### config.mk
export PLATFORM = ihp-sg13g2
export DESIGN_NAME = celement_sync_receiver_flat
export DESIGN_NICKNAME = d
export VERILOG_FILES = /design/src/rtl/celement_sync_receiver_if.sv /design/src/rtl/celement_sync_receiver.sv /design/src/flat_wrapper.sv
export SDC_FILE = /design/constraint.sdc
export NUM_CORES = 1
export LEC_CHECK = 0
export BUFFER_PORTS_ARGS = -buffer_cell sg13g2_buf_4
export CAP_MARGIN = 20
export CORE_MARGIN = 22
export CORE_UTILIZATION = 40
export CTS_CLUSTER_DIAMETER = 100
export CTS_CLUSTER_SIZE = 8
export DETAILED_ROUTE_END_ITERATION = 6
export HOLD_SLACK_MARGIN = 0.06
export PLACE_DENSITY = 0.66
export SYNTH_ARGS = -nofsm -noshare
export SYNTH_HDL_FRONTEND = slang
export SYNTH_SLANG_ARGS = --single-unit
### constraint.sdc
create_clock -name CP -period 3 [get_ports CP]
set_clock_uncertainty 0.05 [all_clocks]
set_input_delay 0.15 -clock CP [delete_from_list [all_inputs] [get_ports CP]]
set_output_delay 0.15 -clock CP [all_outputs]
set_load 0.005 [all_outputs]
### src/rtl/celement_sync_receiver_if.sv
// Bundled-data SEND/ACK token input and valid/ready word output
// of the C-element pipeline receiver.
interface celement_sync_receiver_if #(
    parameter int WIDTH     = 8,
    parameter int CNT_WIDTH = 16
);
    logic                 SENDIN;
    logic [WIDTH-1:0]     DATAIN;
    logic                 ACKOUT;
    logic [WIDTH-1:0]     DOUT;
    logic                 DOUT_VALID;
    logic                 DOUT_READY;
    logic [CNT_WIDTH-1:0] TOKENS;
    logic                 BUSY;

    modport master (
        output SENDIN,
        output DATAIN,
        output DOUT_READY,
        input  ACKOUT,
        input  DOUT,
        input  DOUT_VALID,
        input  TOKENS,
        input  BUSY
    );

    modport slave (
        input  SENDIN,
        input  DATAIN,
        input  DOUT_READY,
        output ACKOUT,
        output DOUT,
        output DOUT_VALID,
        output TOKENS,
        output BUSY
    );
endinterface

### src/rtl/celement_sync_receiver.sv
// Clocked sink of a self-timed C-element pipeline: synchronises SENDIN,
// acknowledges tokens 4-phase and queues the bundled data in a FIFO.
module celement_sync_receiver #(
    parameter int WIDTH       = 8,
    parameter int SYNC_STAGES = 2,
    parameter int DEPTH       = 4,
    parameter int CNT_WIDTH   = 16
) (
    input  logic                    CP,
    input  logic                    RESET,
    celement_sync_receiver_if.slave bus
);
    localparam int AW = $clog2(DEPTH);

    localparam logic [1:0] SETTLE   = 2'd0;
    localparam logic [1:0] IDLE     = 2'd1;
    localparam logic [1:0] CAPTURE  = 2'd2;
    localparam logic [1:0] WAIT_RTZ = 2'd3;

    logic [SYNC_STAGES-1:0] sync_q, sync_d;
    logic [SYNC_STAGES-1:0] fill_q, fill_d;
    logic [1:0]             state_q, state_d;
    logic                   ack_q, ack_d;
    logic [CNT_WIDTH-1:0]   tokens_q, tokens_d;
    logic [AW:0]            wptr_q, wptr_d;
    logic [AW:0]            rptr_q, rptr_d;
    logic [WIDTH-1:0]       mem_q [DEPTH];
    logic [WIDTH-1:0]       mem_d [DEPTH];

    logic req_s;
    logic full;
    logic empty;
    logic push;
    logic pop;

    assign req_s = sync_q[SYNC_STAGES-1];
    assign empty = (wptr_q == rptr_q);
    assign full  = (wptr_q[AW] != rptr_q[AW]) &&
                   (wptr_q[AW-1:0] == rptr_q[AW-1:0]);
    assign push  = (state_q == CAPTURE);
    assign pop   = !empty && bus.DOUT_READY;

    always_comb begin
        sync_d   = {sync_q[SYNC_STAGES-2:0], bus.SENDIN};
        // fill_q marks when every synchroniser stage holds a real sample
        fill_d   = {fill_q[SYNC_STAGES-2:0], 1'b1};
        state_d  = state_q;
        ack_d    = 1'b0;
        tokens_d = tokens_q;
        wptr_d   = wptr_q;
        rptr_d   = rptr_q;
        mem_d    = mem_q;
        case (state_q)
            SETTLE: begin
                if (fill_q[SYNC_STAGES-1] && !req_s) state_d = IDLE;
            end
            IDLE: begin
                if (req_s && !full) state_d = CAPTURE;
            end
            CAPTURE: begin
                ack_d   = 1'b1;
                state_d = WAIT_RTZ;
            end
            default: begin
                ack_d = req_s;
                if (!req_s) state_d = IDLE;
            end
        endcase
        if (push) begin
            mem_d[wptr_q[AW-1:0]] = bus.DATAIN;
            wptr_d   = wptr_q + 1'b1;
            tokens_d = tokens_q + 1'b1;
        end
        if (pop) rptr_d = rptr_q + 1'b1;
    end

    always_ff @(posedge CP or posedge RESET) begin
        if (RESET) begin
            sync_q   <= '0;
            fill_q   <= '0;
            state_q  <= SETTLE;
            ack_q    <= 1'b0;
            tokens_q <= '0;
            wptr_q   <= '0;
            rptr_q   <= '0;
            for (int i = 0; i < DEPTH; i++) mem_q[i] <= '0;
        end else begin
            sync_q   <= sync_d;
            fill_q   <= fill_d;
            state_q  <= state_d;
            ack_q    <= ack_d;
            tokens_q <= tokens_d;
            wptr_q   <= wptr_d;
            rptr_q   <= rptr_d;
            mem_q    <= mem_d;
        end
    end

    assign bus.ACKOUT     = ack_q;
    assign bus.DOUT       = mem_q[rptr_q[AW-1:0]];
    assign bus.DOUT_VALID = !empty;
    assign bus.TOKENS     = tokens_q;
    assign bus.BUSY       = (state_q != IDLE);
endmodule
### src/flat_wrapper.sv
// flat-port wrapper written by rule: the top's interface ports become plain ports
module celement_sync_receiver_flat 
#(
    parameter int WIDTH       = 8,
    parameter int SYNC_STAGES = 2,
    parameter int DEPTH       = 4,
    parameter int CNT_WIDTH   = 16
)
  (CP, RESET, bus_SENDIN, bus_DATAIN, bus_DOUT_READY, bus_ACKOUT, bus_DOUT, bus_DOUT_VALID, bus_TOKENS, bus_BUSY);
  celement_sync_receiver_if #(.WIDTH(WIDTH), .CNT_WIDTH(CNT_WIDTH)) bus_i ();
  input  logic CP;
  input  logic RESET;
  input wire logic [$bits(bus_i.SENDIN)-1:0] bus_SENDIN;
  input wire logic [$bits(bus_i.DATAIN)-1:0] bus_DATAIN;
  input wire logic [$bits(bus_i.DOUT_READY)-1:0] bus_DOUT_READY;
  output wire logic [$bits(bus_i.ACKOUT)-1:0] bus_ACKOUT;
  output wire logic [$bits(bus_i.DOUT)-1:0] bus_DOUT;
  output wire logic [$bits(bus_i.DOUT_VALID)-1:0] bus_DOUT_VALID;
  output wire logic [$bits(bus_i.TOKENS)-1:0] bus_TOKENS;
  output wire logic [$bits(bus_i.BUSY)-1:0] bus_BUSY;
  assign bus_i.SENDIN = bus_SENDIN;
  assign bus_i.DATAIN = bus_DATAIN;
  assign bus_i.DOUT_READY = bus_DOUT_READY;
  assign bus_ACKOUT = bus_i.ACKOUT;
  assign bus_DOUT = bus_i.DOUT;
  assign bus_DOUT_VALID = bus_i.DOUT_VALID;
  assign bus_TOKENS = bus_i.TOKENS;
  assign bus_BUSY = bus_i.BUSY;
  celement_sync_receiver #(.WIDTH(WIDTH), .SYNC_STAGES(SYNC_STAGES), .DEPTH(DEPTH), .CNT_WIDTH(CNT_WIDTH)) u_core (.CP(CP), .RESET(RESET), .bus(bus_i));
endmodule
Yosys cells after proc, flatten, opt, wreduce, memory -nomap -nowiden
Index checks and enable logic that the tools add are counted.

word-level totals
  register bits = 61
  logic and storage cells = 50

cells by class
  reductions and logical operators = 11
  multiplexer cells = 11
  equality and inequality tests = 9
  bitwise gates (word level) = 2
  add/sub/neg operators = 3
  $lt $le $gt $ge = 3

operator list
  cell                                                                  number
  32-bit bitwise mux                                                    1
  8-bit 2-to-1 mux                                                      3
  16-bit by 1-bit adder with 16-bit output, second input constant       1
  8-bit binary-select mux with 2-bit select                             1
  8-bit demux with 2-bit select                                         1
  3-bit by 1-bit adder with 3-bit output, second input constant         2
  3-bit greater-or-equal comparator, second input constant              2
  2-bit 2-to-1 mux                                                      3
  2-bit by 1-bit != test with 1-bit output, second input constant       3
  2-bit NOT with 3-bit output                                           2
  2-bit case mux with 3 select lines                                    1
  1-bit logical AND                                                     5
  4-bit != test, second input constant                                  1
  3-bit == test                                                         1
  1-bit zero test                                                       3
  3-bit by 1-bit < comparator with 1-bit output, second input constant  1
  3-bit AND reduction                                                   1
  2-bit by 1-bit == test with 1-bit output, second input constant       1
  2-bit == test                                                         1
  2-bit == test, second input constant                                  1
  2-bit zero test                                                       1
  1-bit case mux with 2 select lines                                    1
  2-bit OR reduction                                                    1
  1-bit != test                                                         1

Longest topological paths before layout
Gate-level depths: netlist (run 1).

  depth after elaboration = 6
  gate-level depth with buffers = 5
  gate-level depth less buffers = 4

Worst setup path after synthesis (run 1)
No wires, ideal clock.

  kind = flip-flop to flip-flop
  from = register u_core.state_q[0]
  to = register u_core.tokens_q[14] (netlist: u_core.bus.TOKENS[14])
  path buffers = 0
  period minus slack after synthesis = 1.136 ns
  slack = 1.864 ns
  data arrival time = 0.963 ns
  required time = 2.827 ns
  stages on the path, launching flop included = 5
  library setup time = 0.123 ns
  cell sequence = dfrbpq_1 -> nand3b_1 -> nor4_2 -> nand4_1 -> xnor2_1

on the way
  longest elaborated chain between the ends = 1

ends and longest elaborated chain
  item                    RTL line                      source
  start, declared         celement_sync_receiver.sv:22  logic [1:0] state_q, state_d;
  start signal, assigned  celement_sync_receiver.sv:90  state_q <= state_d;
  2-bit == test           celement_sync_receiver.sv:40  assign push = (state_q == CAPTURE);
  end signal, assigned    celement_sync_receiver.sv:92  tokens_q <= tokens_d;
  end, declared           celement_sync_receiver.sv:24  logic [CNT_WIDTH-1:0] tokens_q, tokens_d;

Every way passes these cells.
A chain may end at the register's enable or synchronous reset.

Worst setup path after layout (run 1)
  from = register u_core.rptr_q[0]
  to = output port bus_DOUT[3]

on the way
  longest elaborated chain between the ends = 4

ends and longest elaborated chain
  item                                                  RTL line                       source
  start, declared                                       celement_sync_receiver.sv:26   logic [AW:0] rptr_q, rptr_d;
  start signal, assigned                                celement_sync_receiver.sv:94   rptr_q <= rptr_d;
  2-bit NOT with 3-bit output (implied by the code)     celement_sync_receiver.sv:100  assign bus.DOUT = mem_q[rptr_q[AW-1:0]];
  8-bit binary-select mux with 2-bit select             celement_sync_receiver.sv:100
  8-bit 2-to-1 mux (implied by the code) (2 in series)  celement_sync_receiver.sv:100
  end, declared                                         flat_wrapper.sv:17             output wire logic [$bits(bus_i.DOUT)-1:0] bus_DOUT;

Every way passes these cells. The select of a mux whose other input is x is not followed.

==> reports/metrics.csv, run 1 <==
stage,metric,value,unit
run_status,status,"complete, but fails checks",
run_status,violations,fanout limit,
critical_path,crit_fanout,7,
sta,setup_viol,0,
layout,fin_nets,261,
layout,drive_gt1_frac,0.232,
critical_path,critPathKind,register to primary output,
grt,grt_pass1_wl,11.5,mm
grt,grt_pass1_vias,1668,
detailed_routing,ant_nets,0,
worst_hold_path,hold_end,u_core.sync_q[1]$_DFF_PP0_,
power,powerDensity,508,mW/mm^2
detailed_routing,metal3_length,3.03,mm
cts,cts.clk_slew.worst_paths,30,ps
cts,postCtsSetupRepairBufs,0,
synthesis,ys_warn_count,1,
synthesis,synthFlopType,dfrbpq_1,
detailed_routing,remaining_drc_errors,0,
sta,period_minus_slack,1570,ps
detailed_routing,wl,7.22,mm
cts,cts_sinks,61,
placement,dp_hpwl,5.08,mm
critical_path,start_kind,register,
critical_path,endpoint_kind,primary output,
power,ir_worst_vdd,3.94,mV
grt,grt_max_degree,17,
floorplan,start_util,0.410,
sta,grt_setup_unrepaired,no,
synthesis,syn-num-nets,186,
sta,slew_headroom,0.811,
power,total_power,0.00298,W
floorplan,fp.dieW,152,um
cts,numCtsBuffers,17,
worst_hold_path,hold_start,u_core.sync_q[0]$_DFF_PP0_,
grt,antenna_found_initial,0,
cts,cts_max_path_buffers,2,
detailed_routing,dr_wl_metal4,53,um
synthesis,yosysTopAreaCellShare,0.638,
layout,area_growth,25.4,%
detailed_routing,drt_iter0_drc,65,
sta,worst_slew_pin_slew,474,ps
cts,h-tree-depth,4,
detailed_routing,wl_metal2,4.14,mm
critical_path,r2r_end,u_core.bus.TOKENS[14]$_DFFE_PP0P_,
floorplan,core,0.0114,mm^2
sta,max_freq,0.639,GHz
sta,hold_viol_final,0,
critical_path,reg2reg_depth,4,
synthesis,synth.most_common_cell,dfrbpq_1,
grt,grt_usage,0.0468,
detailed_routing,wl_per_cell,28.9,um
synthesis,synth-seq-cells,61,
grt,grt-ovfl-total,0,
power,power.static_leakage,395,nW
sta,drv_fanout,1,
synthesis,yosysTopAreaCell,dfrbpq_1,
floorplan,fp.dieH,152,um
placement,place.port_buffers,38,
synthesis,synth_area_leaders,"dfrbpq_1 64%, mux2_1 12%, mux4_1 6.5%",
critical_path,r2r_start,u_core.state_q[0]$_DFFE_PP0P_,
flow_run,maxCapViolations,0,
detailed_routing,vias_per_cell,6.01,
synthesis,ys_seq_area_frac,0.638,
worst_hold_path,hold_depth,0,
floorplan,rows,28,
cts,cts_tree,built,
synthesis,syn_inst,174,
sta,finalCritPeriodShare,0.522,
sta,tns,0,ps
critical_path,critPathArrivalTime,1370,ps
layout,antenna_cells,0,
detailed_routing,vias,1503,
critical_path,crit_required,2800,ps
detailed_routing,drt_first_pass_iters,4,
synthesis,synth.cell_area,0.00468,mm^2
floorplan,tap_cells,0,
floorplan,io-pin-count,39,
cts,cts-root-buf,buf_4,
cts,clk_latency,330,ps
critical_path,rrSetupSlack,1690,ps
floorplan,dieArea,0.0232,mm^2
worst_hold_path,hp-class,register to register,
synthesis,ys_top_cells_by_count,"61 x dfrbpq_1, 32 x mux2_1, 20 x xnor2_1",
sta,drv_slew,0,
synthesis,avgSynthCellArea,26.9,um^2
placement,gp_congestion,0.501,
synthesis,yosysUniqueCellTypes,24,
final cells by class:
cell class                      instances  area, um^2
Fill cell                             604        5560
Sequential cell                        61        2990
Clock inverter                          3        16.3
Tie cell                                1        7.26
Timing Repair Buffer                   61         818
Inverter                                4        21.8
Multi-Input combinational cell        103        1630
Clock buffer                           17         392
worst max-delay path by stage:
| stage | startpoint | endpoint | cells after the start |
|---|---|---|---|
| floorplan | RESET | u_core.bus.ACKOUT$_DFF_PP0_ | 1 |
| finish | u_core.rptr_q[0]$_DFFE_PP0P_ | bus_DOUT[3] | 3 |
| global route | u_core.rptr_q[0]$_DFFE_PP0P_ | bus_DOUT[3] | 3 |
| detailed placement | u_core.state_q[0]$_DFFE_PP0P_ | u_core.bus.TOKENS[14]$_DFFE_PP0P_ | 4 |
| global placement | u_core.state_q[0]$_DFFE_PP0P_ | u_core.bus.TOKENS[15]$_DFFE_PP0P_ | 4 |
| CTS | u_core.rptr_q[0]$_DFFE_PP0P_ | bus_DOUT[3] | 3 |
through the flow:
| stage | instances | setup WS (ps) | hold WS (ps) | instance area [um^2] | utilization |
|---|---|---|---|---|---|
| floorplan | 174 | 1520 | 132 | 4680 | - |
| global placement | 219 | 1690 | 135 | 5290 | 0.463 |
| detailed placement | 219 | 1660 | 134 | 5290 | 0.463 |
| CTS | 250 | 1400 | 143 | 5880 | 0.514 |
| global route | 250 | 1340 | 145 | 5880 | 0.514 |
| finish | 250 | 1430 | 142 | 5880 | 0.514 |
cell families after synthesis:
| family | after synthesis | synth area share |
|---|---|---|
| XOR/XNOR | 25 | 0.0775 |
| AO/OA/AOI/OAI | 4 | 0.00813 |
| flip-flops | 61 | 0.638 |
| other | 1 | 0.00155 |
| multiplexers | 40 | 0.189 |
| AND/OR/NAND/NOR | 34 | 0.0736 |
| buffers and inverters | 9 | 0.0124 |
critical path, stage by stage, from the launching register on:
cell and delay [ps]:
dfrbpq_1 330, buf_1 310, mux4_1 310, buf_4 80
flip-flops by register name, indices dropped and copies added, names as in the netlist:
name,cells
u_core.mem_q,32
u_core.bus.TOKENS,16
u_core.rptr_q,3
u_core.wptr_q,3
u_core.fill_q,2
u_core.state_q,2
u_core.sync_q,2
u_core.bus.ACKOUT,1
cells in the final DEF, fill, tap and decap left out, drive strengths merged, types with 2 or more instances in the layout:
master,instances
buf,67
dfrbpq,61
mux2,32
xnor2,20
dlygate4sd3,11
nand2,8
mux4,8
inv,7
nand3,6
nand4,5
xor2,5
and3,3
nand3b,3
a21oi,3
nor3,2
nor2,2
power by group:
group	switching, W	internal [W]	total [W]
Combinational	0.000218	0.000481	0.000700
Clock	0.000224	0.000404	0.000628
Sequential	0.000139	0.00152	0.00166
routing by layer:
layer   global-route usage  vias up  part of all wire
Metal1                   -      822                 -
Metal2               0.124      668              0.57
Metal3              0.0700       13              0.42
Metal4                   0        0            0.0073
Metal5                   0        -                 0
what timing repair did:
item / CTS / global route
gates resized for setup: 0 / 0
endpoints found under the hold margin: 37 / 0
setup endpoints to repair: 0 / 0
hold buffers: 11 / 0
(Power assumes the default switching activity.)
==> run 2, diff against run 1 <==
ABC_AREA = 1   (was unset)
PLACE_DENSITY = 0.68   (was 0.66)
clock period = 1.4 ns   (was 3 ns; I/O delays follow)
==> run 2 against run 1 <==
Against the previous run: largest power group unchanged; register-to-register slack worse by 1600 ps; total power grew 120%; combinational power grew 130%; critical endpoint is now u_core.bus.TOKENS[15]$_DFFE_PP0P_; wire length increased by 13%; first-iteration DRC count grew 25%; die area increased by 1.0%; the flow still finishes with violations (fanout limit); synthesized cell count increased by 52%; final cell count up 44%; critical path type is now register to register; final area up 4.3%; area after synthesis rose by 1.4%.
==> reports/metrics.csv, run 2 <==
stage,metric,value,unit,change
run_status,status,"complete, but fails checks",,
run_status,violations,fanout limit,,
critical_path,endpoint_kind,register,,
worst_hold_path,hp-class,register to register,,
critical_path,r2r_start,u_core.bus.TOKENS[0]$_DFFE_PP0P_,,
layout,seq_area,0.00300,mm^2,+0.24%
critical_path,crit_fanout,4,,-3
sta,setup_viol,0,,unchanged
synthesis,syn_inst,265,,+52%
detailed_routing,wl,8.15,mm,+13%
detailed_routing,wl_per_cell,22.6,um,-22%
detailed_routing,ant_nets,0,,unchanged
floorplan,io-pin-count,39,,unchanged
critical_path,setup.worst_path.start,u_core.bus.TOKENS[0]$_DFFE_PP0P_,,
sta,period_minus_slack,1290,ps,
layout,top_register,u_core.mem_q,,
sta,slew_headroom,0.905,,+0.0938
flow_run,maxCapViolations,0,,unchanged
sta,finalCritPeriodShare,0.923,,
critical_path,start_kind,register,,
floorplan,start_util,0.414,,+0.00403
floorplan,core,0.0115,mm^2,+0.44%
synthesis,ys_top_cells_by_count,"61 x dfrbpq_1, 43 x nand2_1, 43 x o21ai_1",,
floorplan,fp.dieW,153,um,+0.51%
grt,grt_pass1_vias,2208,,+32%
layout,fin_nets,371,,+42%
cts,h-tree-depth,4,,unchanged
layout,drive_gt1_frac,0.208,,-0.0237
placement,post_dp_cell_area,0.00547,mm^2,+3.4%
grt,grt_usage,0.0509,,+0.00409
placement,placedCellCount,323,,+47%
detailed_routing,remaining_drc_errors,0,,unchanged
layout,finalNonFillerCells,360,,+44%
layout,antenna_cells,0,,unchanged
layout,final_area,0.00613,mm^2,+4.3%
layout,layout_common_cells,"57 x dfrbpq_1, 43 x o21ai_1, 41 x nand2_1, 41 x buf_4, 27 x nor2_1",,
floorplan,rows,28,,unchanged
critical_path,crit_required,1570,ps,-1230 ps
layout,largest_reg_flops,32,,unchanged
synthesis,syn-num-nets,277,,+49%
critical_path,critPathArrivalTime,1460,ps,+90 ps
cts,cts-root-buf,buf_4,,
critical_path,critPathKind,register to register,,
synthesis,synth-seq-cells,61,,unchanged
critical_path,rrSetupSlack,110,ps,-1580 ps
floorplan,dieArea,0.0234,mm^2,+1.0%
placement,gp_congestion,0.493,,-1.6%
sta,drv_slew,0,,unchanged
critical_path,r2r_end,u_core.bus.TOKENS[15]$_DFFE_PP0P_,,
sta,worst_slew_pin_slew,239,ps,-235 ps
synthesis,yosysUniqueCellTypes,19,,-21%
layout,final_common_cell,dfrbpq_1,,
sta,hold_viol_final,0,,unchanged
sta,max_freq,0.774,GHz,
critical_path,reg2reg_depth,10,,+6
sta,drv_fanout,1,,unchanged
worst_hold_path,hold_start,u_core.sync_q[0]$_DFF_PP0_,,
layout,multi_input_area,0.00159,mm^2,-2.8%
synthesis,synthFlopType,dfrbpq_1,,
worst_hold_path,hold_end,u_core.sync_q[1]$_DFF_PP0_,,
cts,cts_max_path_buffers,2,,unchanged
sta,setup_ws,108,ps,-1330 ps
placement,place.port_buffers,38,,unchanged
sta,tns,0,ps,unchanged
floorplan,tap_cells,0,,unchanged
synthesis,avgSynthCellArea,17.9,um^2,-33%
cts,cts_tree,built,,
floorplan,fp.dieH,153,um,+0.51%
detailed_routing,vias,2067,,+38%
sta,grt_setup_unrepaired,yes,,
grt,grt-ovfl-total,0,,unchanged
layout,area_growth,28.9,%,
cts,cts_sinks,61,,unchanged
synthesis,synth.cell_area,0.00475,mm^2,+1.4%
synthesis,synth.most_common_cell,dfrbpq_1,,
detailed_routing,drt_iter0_drc,81,,+25%
cts,numCtsBuffers,17,,unchanged
placement,dpl_worst_slack,46.2,ps,-1620 ps
grt,grt_max_degree,17,,unchanged
detailed_routing,vias_per_cell,5.74,,-4.5%
synthesis,synth_area_leaders,"dfrbpq_1 63%, o21ai_1 8.2%, nand2_1 6.6%",,
cts,cts.clk_slew.worst_paths,30,ps,about the same
placement,dp_hpwl,6.08,mm,+20%
layout,fillers,634,,+5.0%
detailed_routing,drt_first_pass_iters,4,,unchanged
synthesis,ys_seq_area_frac,0.629,,-0.00898
synthesis,ys_warn_count,1,,unchanged
power,ir_worst_vdd,15.1,mV,+280%
power,power.static_leakage,378,nW,-4.5%
synthesis,yosysTopAreaCell,dfrbpq_1,,
worst_hold_path,hold_depth,0,,unchanged
grt,grt_pass1_wl,13.1,mm,+15%
cts,clk_latency,330,ps,about the same
power,powerDensity,1060,mW/mm^2,+110%
synthesis,yosysTopAreaCellShare,0.629,,-0.00898
grt,antenna_found_initial,0,,unchanged
-- run 2: cell count changes after synthesis, sizes merged, moves of 3 or more --
cell | before | now
nand2 | 8 | 43
mux4 | 8 | 0
nor2 | 2 | 31
nor3 | 2 | 5
xnor2 | 20 | 9
nand4 | 5 | 2
nand3b | 3 | 0
xor2 | 5 | 9
inv | 4 | 25
a21oi | 3 | 13
and3 | 3 | 0
o21ai | 0 | 43
mux2 | 32 | 0
a22oi | 1 | 8
-- run 2: per-stage QoR --
step                      hold slack [ps]  total power [W]  utilization
final                                 147          0.00651        0.534
after CTS                             141          0.00652        0.527
after floorplan                      52.2          0.00434            -
after global routing                  127          0.00687        0.534
after detailed placement              112          0.00514        0.476
after global placement                112          0.00510        0.476
-- run 2: critical path: stages, from the launching register on --
cell      delay (ps)
dfrbpq_1         190
nand2_2           60
nor2_2            70
nand4_1          180
nor3_2           170
nand3_1          160
buf_2            120
nor2_2            50
nand2_1           50
nand2_1           40
nand2_1           40
-- run 2: worst max-delay path by stage --
stage / end / slack (ps)
finish: u_core.bus.TOKENS[15]$_DFFE_PP0P_ / 110
global route: u_core.bus.TOKENS[15]$_DFFE_PP0P_ / -40
global placement: u_core.bus.TOKENS[15]$_DFFE_PP0P_ / 80
CTS: u_core.bus.TOKENS[14]$_DFFE_PP0P_ / 40
detailed placement: u_core.bus.TOKENS[14]$_DFFE_PP0P_ / 50
floorplan: u_core.bus.ACKOUT$_DFF_PP0_ / 2
-- run 2: cells by family (layout without fill, tap and decap cells) --
logic type / after synthesis / count (layout) / share of synthesized area
AO/OA/AOI/OAI: 66 / 66 / 0.131
other: 1 / 1 / 0.00153
AND/OR/NAND/NOR: 88 / 88 / 0.145
flip-flops: 61 / 61 / 0.629
XOR/XNOR: 18 / 18 / 0.0550
buffers and inverters: 31 / 126 / 0.0389
-- run 2: layer usage --
layer,global-route usage,wire [um],part of all wire
Metal2,0.130,4590,0.56
Metal5,0,0,0
Metal4,0,79,0.0097
Metal3,0.0800,3480,0.43
-- run 2: timing repair --
action / in CTS / in global routing
endpoints found under the hold margin: 39 / 0
setup buffers: 0 / 6
gates resized for setup: 0 / 11
setup endpoints to repair: 0 / 8
hold buffers: 11 / 0
-- run 2: power breakdown --
group          switching [W]  internal [W]
logic               0.000831      0.000802
registers           0.000270       0.00326
clock network       0.000477      0.000865
-- run 2: area by class of cell --
cell class                 instances  share of cell area
inverter                          25              0.0234
sequential                        61               0.489
tie                                1             0.00118
multi-input combinational        172               0.259
clock inverter                     3             0.00267
timing repair buffer              81               0.161
clock buffer                      17              0.0640
==> run 3, diff against run 2 <==
ABC_AREA = unset   (was 1)
CORE_UTILIZATION = 50   (was 40)
PLACE_DENSITY = 0.76   (was 0.68)
==> run 3 against run 2 <==
Against the previous run: the run still ends with fanout limit unresolved; utilization rose by 12 points; setup slack worse by 14 ps; fmax shrank 1.1%; critical path type unchanged; highest routed layer unchanged.
==> reports/metrics.csv, run 3 (synthesis gave the netlist of run 1 again) <==
stage,metric,value,unit,change
run_status,status,"complete, but fails checks",,
grt,grt_pass1_wl,11.6,mm,-12%
power,clockPowerShare,0.208,,+0.002
placement,post_dp_cell_area,0.00534,mm^2,-2.3%
sta,hold_viol_final,0,,unchanged
grt,grt-ovfl-total,0,,unchanged
layout,final_common_cell,dfrbpq_1,,
power,switching_share,0.195,,-0.0476
run_status,violations,fanout limit,,
cts,h-tree-depth,4,,unchanged
cts,cts.clk_slew.worst_paths,30,ps,about the same
layout,drive_gt1_frac,0.257,,+0.0486
cts,cts_sinks,61,,unchanged
sta,setup_viol,0,,unchanged
flow_run,maxCapViolations,0,,unchanged
worst_hold_path,hp-class,register to register,,
sta,period_minus_slack,1310,ps,+14.2 ps
critical_path,slowest_delay,330,ps,+140 ps
sta,tns,0,ps,unchanged
floorplan,fp.dieH,141,um,-8.0%
sta,setup_ws,94.0,ps,-14.2 ps
sta,finalCritPeriodShare,0.933,,+0.0102
layout,top_register,u_core.mem_q,,
layout,final_area,0.00593,mm^2,-3.2%
placement,place.port_buffers,38,,unchanged
critical_path,critPathArrivalTime,1460,ps,about the same
layout,antenna_cells,0,,unchanged
floorplan,fp.dieW,141,um,-8.0%
cts,clk_latency,330,ps,about the same
cts,postCtsSetupRepairBufs,0,,unchanged
sta,slew_headroom,0.881,,-0.0240
sta,worst_slew_pin_slew,299,ps,+60.2 ps
critical_path,start_kind,register,,
grt,grt_pass1_vias,1738,,-21%
sta,drv_fanout,1,,unchanged
critical_path,cpMaxStageDelayCell,nor4_2,,
grt,grt_max_degree,17,,unchanged
cts,cts_max_path_buffers,2,,unchanged
detailed_routing,ant_nets,0,,unchanged
floorplan,start_util,0.514,,+0.100
layout,fin_nets,264,,-29%
floorplan,tap_cells,0,,unchanged
power,combPwrFrac,0.239,,-0.012
critical_path,path_cells,nand3b_1 > nor4_2 > nand4_1 > xnor2_1,,
floorplan,rows,25,,-11%
power,seq_power_share,0.553,,+0.011
detailed_routing,vias_per_cell,5.91,,+3.0%
detailed_routing,drt_iter0_drc,41,,-49%
layout,layout_common_cells,"61 x dfrbpq_1, 40 x buf_4, 32 x mux2_1",,
sta,max_freq,0.766,GHz,-1.1%
detailed_routing,wl_per_cell,27.9,um,+23%
power,power.static_leakage,253,nW,-33%
cts,numCtsBuffers,17,,unchanged
placement,dpl_worst_slack,91.4,ps,+45.2 ps
placement,gp_congestion,0.516,,+4.7%
critical_path,endpoint_kind,register,,
placement,dp_hpwl,5.17,mm,-15%
layout,area_growth,26.6,%,
critical_path,critPathKind,register to register,,
power,ir_worst_vdd,6.92,mV,-54%
floorplan,core,0.00912,mm^2,-21%
power,p_switching,0.00125,W,-21%
power,powerDensity,1080,mW/mm^2,+1.8%
critical_path,crit_required,1560,ps,about the same
grt,antenna_found_initial,0,,unchanged
floorplan,io-pin-count,39,,unchanged
detailed_routing,drt_first_pass_iters,4,,unchanged
critical_path,crit_fanout,8,,+4
floorplan,dieArea,0.0198,mm^2,-15%
detailed_routing,vias,1496,,-28%
detailed_routing,wl,7.06,mm,-13%
power,power.internal,0.00516,W,+4.7%
detailed_routing,remaining_drc_errors,0,,unchanged
cts,cts-root-buf,buf_4,,
layout,largest_reg_flops,32,,unchanged
sta,drv_slew,0,,unchanged
cts,cts_tree,built,,
grt,grt_usage,0.0546,,+0.00368
sta,grt_setup_unrepaired,no,,
[run 3: cell types whose count changed in the layout (fill, tap and decap cells not counted), sizes merged, moves of 17 or more]
cell	change
o21ai	-43
inv	-21
mux2	+32
nand2	-35
buf	-17
nor2	-29
[run 3: layout make-up]
| class | instances | area, um^2 |
|---|---|---|
| Tie cell | 1 | 7.26 |
| Sequential cell | 61 | 2990 |
| Clock buffer | 17 | 392 |
| Fill cell | 399 | 3190 |
| Multi-Input combinational cell | 103 | 1630 |
| Clock inverter | 3 | 16.3 |
| Timing Repair Buffer | 64 | 873 |
| Inverter | 4 | 21.8 |
[run 3: metal layers]
layer | vias to the layer above | GRT usage | wire length [um]
Metal5 | - | 0 | 0
Metal4 | 0 | 0 | 15
Metal3 | 5 | 0.0906 | 3190
Metal2 | 660 | 0.133 | 3850
Metal1 | 831 | - | -
[run 3: metrics by stage]
step	power (W)	hold WS, ps	utilization	std cells
after floorplan	0.00444	52.2	-	174
after global placement	0.00508	113	0.586	222
after detailed placement	0.00511	114	0.586	222
after CTS	0.00648	137	0.650	253
after global routing	0.00670	137	0.650	253
final	0.00641	142	0.650	253
[run 3: worst paths after layout]
check	startpoint	end	slack [ps]	cells after the start
setup / recovery	u_core.state_q[0]$_DFFE_PP0P_	u_core.bus.TOKENS[15]$_DFFE_PP0P_	90	4
hold / removal	u_core.fill_q[0]$_DFF_PP0_	u_core.fill_q[1]$_DFF_PP0_	140	0
setup reg to reg	u_core.state_q[0]$_DFFE_PP0P_	u_core.bus.TOKENS[15]$_DFFE_PP0P_	90	4
hold reg to reg	u_core.fill_q[0]$_DFF_PP0_	u_core.fill_q[1]$_DFF_PP0_	140	0
max in group asynchronous	RESET	u_core.bus.TOKENS[4]$_DFFE_PP0P_	480	5
min in group asynchronous	RESET	u_core.bus.TOKENS[9]$_DFFE_PP0P_	430	3
[run 3: critical path: cells and delay by family (launching register included)]
kind | cells | cell delay [ps]
flip-flops | 1 | 230
XOR/XNOR | 1 | 130
AND/OR/NAND/NOR | 3 | 790
[run 3: power by group through the flow]
stage	clock network [W]	logic, W	registers, W
after floorplan	0	0.000976	0.00346
after global placement	0	0.00152	0.00355
after detailed placement	0	0.00154	0.00356
after CTS	0.00136	0.00157	0.00355
after global routing	0.00143	0.00168	0.00359
final	0.00133	0.00153	0.00354
[run 3: what timing repair did]
action,4_1_cts,5_1_grt
hold buffers,11,0
endpoints found under the setup margin,0,3
hold endpoints to repair,41,0
resized for setup,0,1
